==> src/rtl/arith_pkg.sv <==
// Shared arithmetic-unit definitions.
// Contents:
//   state_t          - sequencer states for the restoring divider
//   DEF_DIVIDEND_W   - default dividend/quotient width
//   DEF_DIVISOR_W    - default divisor/remainder width
//   DIVZ_QUOTIENT    - quotient reported on divide-by-zero (all ones)
package arith_pkg;

  typedef enum logic [1:0] {
    IDLE   = 2'd0,
    RUN    = 2'd1,
    DONE   = 2'd2,
    DONE_Z = 2'd3
  } state_t;

  localparam int DEF_DIVIDEND_W = 8;
  localparam int DEF_DIVISOR_W  = 4;

  localparam logic [DEF_DIVIDEND_W-1:0] DIVZ_QUOTIENT = '1;

endpackage

==> src/rtl/seq_divider_8x4_div_step.sv <==
// One combinational restoring-division iteration.
// Ports:
//   rem_in   - current partial remainder (DIVISOR_W+1 bits)
//   bit_in   - next dividend bit shifted into the remainder
//   divisor  - divisor
//   rem_out  - partial remainder after the trial subtraction/restore
//   q_bit    - quotient bit produced by this iteration
module div_step #(
  parameter int DIVISOR_W = 4
) (
  input  logic [DIVISOR_W:0]   rem_in,
  input  logic                 bit_in,
  input  logic [DIVISOR_W-1:0] divisor,
  output logic [DIVISOR_W:0]   rem_out,
  output logic                 q_bit
);

  logic [DIVISOR_W+1:0] shifted;
  logic [DIVISOR_W:0]   diff;
  logic                 fits;

  always_comb begin
    shifted = {rem_in, bit_in};
    // The shifted remainder is always < 2*divisor, so when the subtraction is
    // non-negative the difference fits in DIVISOR_W+1 bits.
    fits    = (shifted >= (DIVISOR_W+2)'(divisor));
    diff    = shifted[DIVISOR_W:0] - {1'b0, divisor};
    rem_out = fits ? diff : shifted[DIVISOR_W:0];
    q_bit   = fits;
  end

endmodule

==> src/rtl/seq_divider_8x4.sv <==
// Sequential restoring divider, one quotient bit per clock.
// Ports:
//   clk, rst     - clock (rising edge), asynchronous active-high reset
//   start        - division request, accepted only when idle
//   dividend     - unsigned dividend, captured on the accepted start edge
//   divisor      - unsigned divisor, captured on the accepted start edge
//   busy         - high while a division is in progress
//   done         - one-cycle pulse when quotient/remainder/div_by_zero update
//   quotient     - registered quotient (all ones on divide-by-zero)
//   remainder    - registered remainder (dividend low bits on divide-by-zero)
//   div_by_zero  - registered divide-by-zero flag
module seq_divider_8x4
  import arith_pkg::*;
#(
  parameter int DIVIDEND_W = DEF_DIVIDEND_W,
  parameter int DIVISOR_W  = DEF_DIVISOR_W
) (
  input  logic                  clk,
  input  logic                  rst,
  input  logic                  start,
  input  logic [DIVIDEND_W-1:0] dividend,
  input  logic [DIVISOR_W-1:0]  divisor,
  output logic                  busy,
  output logic                  done,
  output logic [DIVIDEND_W-1:0] quotient,
  output logic [DIVISOR_W-1:0]  remainder,
  output logic                  div_by_zero
);

  localparam int CNT_W = $clog2(DIVIDEND_W + 1);

  state_t state_reg, state_next;

  // dvd_reg starts as the dividend and fills with quotient bits from the LSB
  // as dividend bits leave through the MSB.
  logic [DIVIDEND_W-1:0] dvd_reg;
  logic [DIVISOR_W-1:0]  dvs_reg;
  logic [DIVISOR_W:0]    rem_reg;
  logic [CNT_W-1:0]      cnt_reg;

  logic [DIVIDEND_W-1:0] quotient_reg;
  logic [DIVISOR_W-1:0]  remainder_reg;
  logic                  div_by_zero_reg;
  logic                  done_reg;

  logic [DIVISOR_W:0]    step_rem;
  logic                  step_q;

  div_step #(
    .DIVISOR_W (DIVISOR_W)
  ) u_step (
    .rem_in  (rem_reg),
    .bit_in  (dvd_reg[DIVIDEND_W-1]),
    .divisor (dvs_reg),
    .rem_out (step_rem),
    .q_bit   (step_q)
  );

  // State register
  always_ff @(posedge clk or posedge rst) begin
    if (rst) begin
      state_reg <= IDLE;
    end else begin
      state_reg <= state_next;
    end
  end

  // Next-state logic
  always_comb begin
    state_next = state_reg;
    case (state_reg)
      IDLE: begin
        if (start) begin
          state_next = (divisor == '0) ? DONE_Z : RUN;
        end
      end
      RUN: begin
        if (cnt_reg == CNT_W'(1)) begin
          state_next = DONE;
        end
      end
      DONE:    state_next = IDLE;
      DONE_Z:  state_next = IDLE;
      default: state_next = IDLE;
    endcase
  end

  // Datapath and output registers. Results are published on the edge that
  // leaves DONE/DONE_Z, so done and the new values appear together.
  always_ff @(posedge clk or posedge rst) begin
    if (rst) begin
      dvd_reg         <= '0;
      dvs_reg         <= '0;
      rem_reg         <= '0;
      cnt_reg         <= '0;
      quotient_reg    <= '0;
      remainder_reg   <= '0;
      div_by_zero_reg <= 1'b0;
      done_reg        <= 1'b0;
    end else begin
      done_reg <= 1'b0;
      case (state_reg)
        IDLE: begin
          if (start) begin
            // Dividend is captured for the zero-divisor case as well, since
            // its low bits become the reported remainder.
            dvd_reg <= dividend;
            dvs_reg <= divisor;
            rem_reg <= '0;
            cnt_reg <= CNT_W'(DIVIDEND_W);
          end
        end
        RUN: begin
          rem_reg <= step_rem;
          dvd_reg <= {dvd_reg[DIVIDEND_W-2:0], step_q};
          cnt_reg <= cnt_reg - CNT_W'(1);
        end
        DONE: begin
          quotient_reg    <= dvd_reg;
          remainder_reg   <= rem_reg[DIVISOR_W-1:0];
          div_by_zero_reg <= 1'b0;
          done_reg        <= 1'b1;
        end
        DONE_Z: begin
          quotient_reg    <= '1;
          remainder_reg   <= dvd_reg[DIVISOR_W-1:0];
          div_by_zero_reg <= 1'b1;
          done_reg        <= 1'b1;
        end
        default: begin
          done_reg <= 1'b0;
        end
      endcase
    end
  end

  assign busy        = (state_reg != IDLE);
  assign done        = done_reg;
  assign quotient    = quotient_reg;
  assign remainder   = remainder_reg;
  assign div_by_zero = div_by_zero_reg;

endmodule

==> config.mk <==
export PLATFORM = asap7
export DESIGN_NAME = seq_divider_8x4
export DESIGN_NICKNAME = d
export VERILOG_FILES = /design/src/rtl/arith_pkg.sv /design/src/rtl/seq_divider_8x4_div_step.sv /design/src/rtl/seq_divider_8x4.sv
export SDC_FILE = /design/constraint.sdc
export NUM_CORES = 1
export LEC_CHECK = 0
export BUFFER_PORTS_ARGS = -buffer_cell BUFx4_ASAP7_75t_R
export CAP_MARGIN = 20
export CELL_PAD_IN_SITES_DETAIL_PLACEMENT = 0
export CELL_PAD_IN_SITES_GLOBAL_PLACEMENT = 1
export CORE_UTILIZATION = 50
export CORNER = BC
export CTS_BUF_LIST = BUFx4_ASAP7_75t_R BUFx8_ASAP7_75t_R BUFx16f_ASAP7_75t_R
export CTS_CLUSTER_SIZE = 30
export DETAILED_ROUTE_END_ITERATION = 16
export HOLD_SLACK_MARGIN = 12.0
export PLACE_DENSITY = 0.92
export SYNTH_ARGS = -nofsm -noshare
export SYNTH_HDL_FRONTEND = slang
export SYNTH_SLANG_ARGS = --single-unit
export TNS_END_PERCENT = 1
==> constraint.sdc <==
# times in ps, capacitances in fF
create_clock -name clk -period 360 [get_ports clk]
set_clock_uncertainty 10 [all_clocks]
set_input_delay 0 -clock clk [delete_from_list [all_inputs] [get_ports clk]]
set_output_delay 0 -clock clk [all_outputs]
set_load 0.5 [all_outputs]
==> impl_results.md <==
- Status: finished, final reports clean
- Routability cong.: between 0.5 and 0.6
- Worst-skew pair later-pin latency: between 40 and 50 ps
- Peak supply drop: 5.06 mV
- Slew HR: 70.5%
- Yosys reg bits: 37
- First-pass DRT Iterations: 4
- Net Switching: 376 µW
- WL M3: roughly 300 µm
- Wl on M2: 185 µm
- Pre-CTS setup slack: 145 ps
- Worst R2R Start: state_reg[0]
- DR vias/cell: 6.15
- CTS tree: built
- Vias: around 2200
- Setup Viol. Count Final: 0
- First-pass GRT wire length: between 900 and 1000 µm
- PD cells: between 20000 and 30000 nW/µm²
- Die height: ~9.6 µm
- Comb pwr share: 53.5%
- Final Cycle Share: a little over three fifths
- Fin Setup TNS: 0 ps
- Post-synthesis sequential area ratio: about half
- Count leader, synth: DFFASRHQNx1
- WL/cell: roughly 1.6 µm
- Max-cap violations: 0
- Post-Synthesis Cell Area: 28.8 µm²
- Setup crit start kind: flip-flop
- Synth warn: 1
- WL final: ~570 µm
- Setup crit end kind: flip-flop
- Tot Pwr: around 970 µW
- Initial Utilization: ~53%
- H-tree Lvls: 2
- M4 wire len: 56 µm
- Layout area overhead: 33.3%
- Fmax: roughly 4.4 GHz
- Hold Crit Class: primary input to flip-flop
- Antenna-violating nets left: 0
- Post-synth cell types: 31
- Row count: 27
- Clk sinks: 37
- Nets: about 320
- DR top layer: M5
- Ports: 30
- Final Max Tran Viols: 0
- Vias in the first global route: around 2200
- P_leak: approximately 19 nW
- Post-Syn Instances: 190
- Clock Power Share: 10.4%
- DRT iter0 DRCs: 36
- Total track usage: 8.01%
- Crit path launch: state_reg[0]
- Critical Path RT: ~380 ps
- Grt total ovfl: 0
- Worst-margin pin slew: 94.5 ps
- RSZ-0062 raised after global routing: false
- Setup ws final: approximately 130 ps
- Floorplan core area: roughly 55 µm²
- Synth async-reset ratio: between 90% and 100%
- Largest net degree at the start of global routing: 38
- Crit path kind: flip-flop to flip-flop
- Die Wd: around 9.6 µm
- Final Hold Vio Count: 0
- Commonest cells in the netlist: 37 x DFFASRHQNx1, 27 x INVx1, 23 x NAND2x1, 15 x OA211x2, 11 x AOI21x1
- HPWL Detailed: 375 µm
- Final Core Density: between 70% and 80%
- Cells taking the most area after synthesis: DFFASRHQNx1 49%, NAND2x1 7.0%, OA211x2 6.1%
- Design Area, Final: between 30 and 40 µm²
- DRC viols: 0
- Min-delay src: start
- Power Internal: just under 600 µW
- CP Max Fanout: 19
- Syn avg cell area: between 0.15 and 0.2 µm²
- Sw Ratio: roughly two fifths
- Number of port buffers: 29
- Final worst path period need: 228 ps
- Total clock buffers created by CTS: 5
- CTS Buffer Depth: 2
- Die ar.: between 90 and 100 µm²
- Arr. time, crit path: ~240 ps
- Share of post-route cells with drive strength above 1: between 40% and 50%
- Part of the power in registers: between 30% and 40%
- Fillers: roughly 300
- Largest area contributor in the netlist: DFFASRHQNx1
- Root Driver: BUFx4
- DP Area: 33.8 µm²
- Inserted Diodes: 0
- Synth top area share: between 40 and 50%
- Ys flop type: DFFASRHQNx1
- Clk slew on worst S/H paths: about 17 ps
[path summary, 6_finish.rpt]
path / cells after the start / to / slack [ps]
max in group asynchronous: 7 / quotient[5] / 262
min: 6 / state_reg[0] / 13
min in group asynchronous: 6 / rem_reg[3] / 18
min reg2reg: 1 / quotient[3] / 29
max: 6 / dvd_reg[6] / 132
max reg2reg: 6 / dvd_reg[6] / 132
[placed cells by master, fill, tap and decap left out]
master / count
AND2x2: 2
AND2x4: 1
AND3x1: 4
AND4x1: 2
AO21x1: 9
AO22x1: 1
AO22x2: 1
AO31x2: 1
AO32x1: 7
AOI21x1: 11
AOI22x1: 7
BUFx10: 1
BUFx2: 48
BUFx3: 1
BUFx4: 35
BUFx8: 1
DFFASRHQNx1: 37
FAx1: 1
INVx1: 27
INVx2: 1
INVx3: 2
NAND2x1: 23
NAND2x2: 1
OA211x2: 15
OA21x2: 9
OAI21x1: 3
OAI22x1: 2
OR2x2: 2
OR3x1: 4
OR3x2: 1
OR4x1: 1
TIEHIx1: 37
XNOR2x2: 3
[layout make-up]
type / count / area, µm² / share of cell area (%)
clock buffers: 7 / 0.787 / 2.05
multi-input cells: 111 / 12.2 / 31.8
flip-flops and latches: 37 / 14.0 / 36.6
well taps: 54 / 1.57 / 4.11
repair buffers: 79 / 6.75 / 17.6
inverters: 30 / 1.39 / 3.61
tie cells: 37 / 1.62 / 4.22
[power groups by stage]
stage	Sequential (mW)	Clock, mW	Combinational [mW]
2_1_floorplan	0.331	0	0.430
3_3_place_gp	0.351	0	0.473
3_5_place_dp	0.354	0	0.477
4_1_cts	0.349	0.101	0.511
5_1_grt	0.354	0.106	0.538
6_report	0.349	0.100	0.516
[timing repair]
| action | CTS | global route |
|---|---|---|
| setup buffers | 0 | 0 |
| hold endpoints to repair | 16 | 20 |
| hold buffers | 43 | 5 |
| resized for setup | 0 | 0 |
[critical path, stage by stage, from the launching register on]
cell and delay (ps):
DFFASRHQNx1 70, INVx3 27, NAND2x2 39, NAND2x1 11, BUFx2 16, OA211x2 26, AOI21x1 9
[stage by stage]
step,hold slack (ps),cells
detailed placement,12.3,299
floorplan,-5.12,226
CTS,12.9,349
global placement,12.3,299
global route,13.7,355
finish,13.3,355
[logic make-up after synthesis]
family          count (synthesis)  share of synthesized area, %
flops                          37                          48.8
compound gates                 66                          26.9
simple gates                   41                          13.1
xor+xnor                        3                          1.67
other cells                     1                         0.152
fa+ha+maj                       1                         0.710
buf+inv                        41                          8.72
[routing by layer]
layer / GRT usage, % / up-vias
M7: 0 / -
M6: 0 / 0
M5: 2.76 / 0
M4: 3.01 / 21
M3: 18.1 / 132
M2: 15.0 / 1198
M1: - / 832
Power figures use the tool's default switching activity.
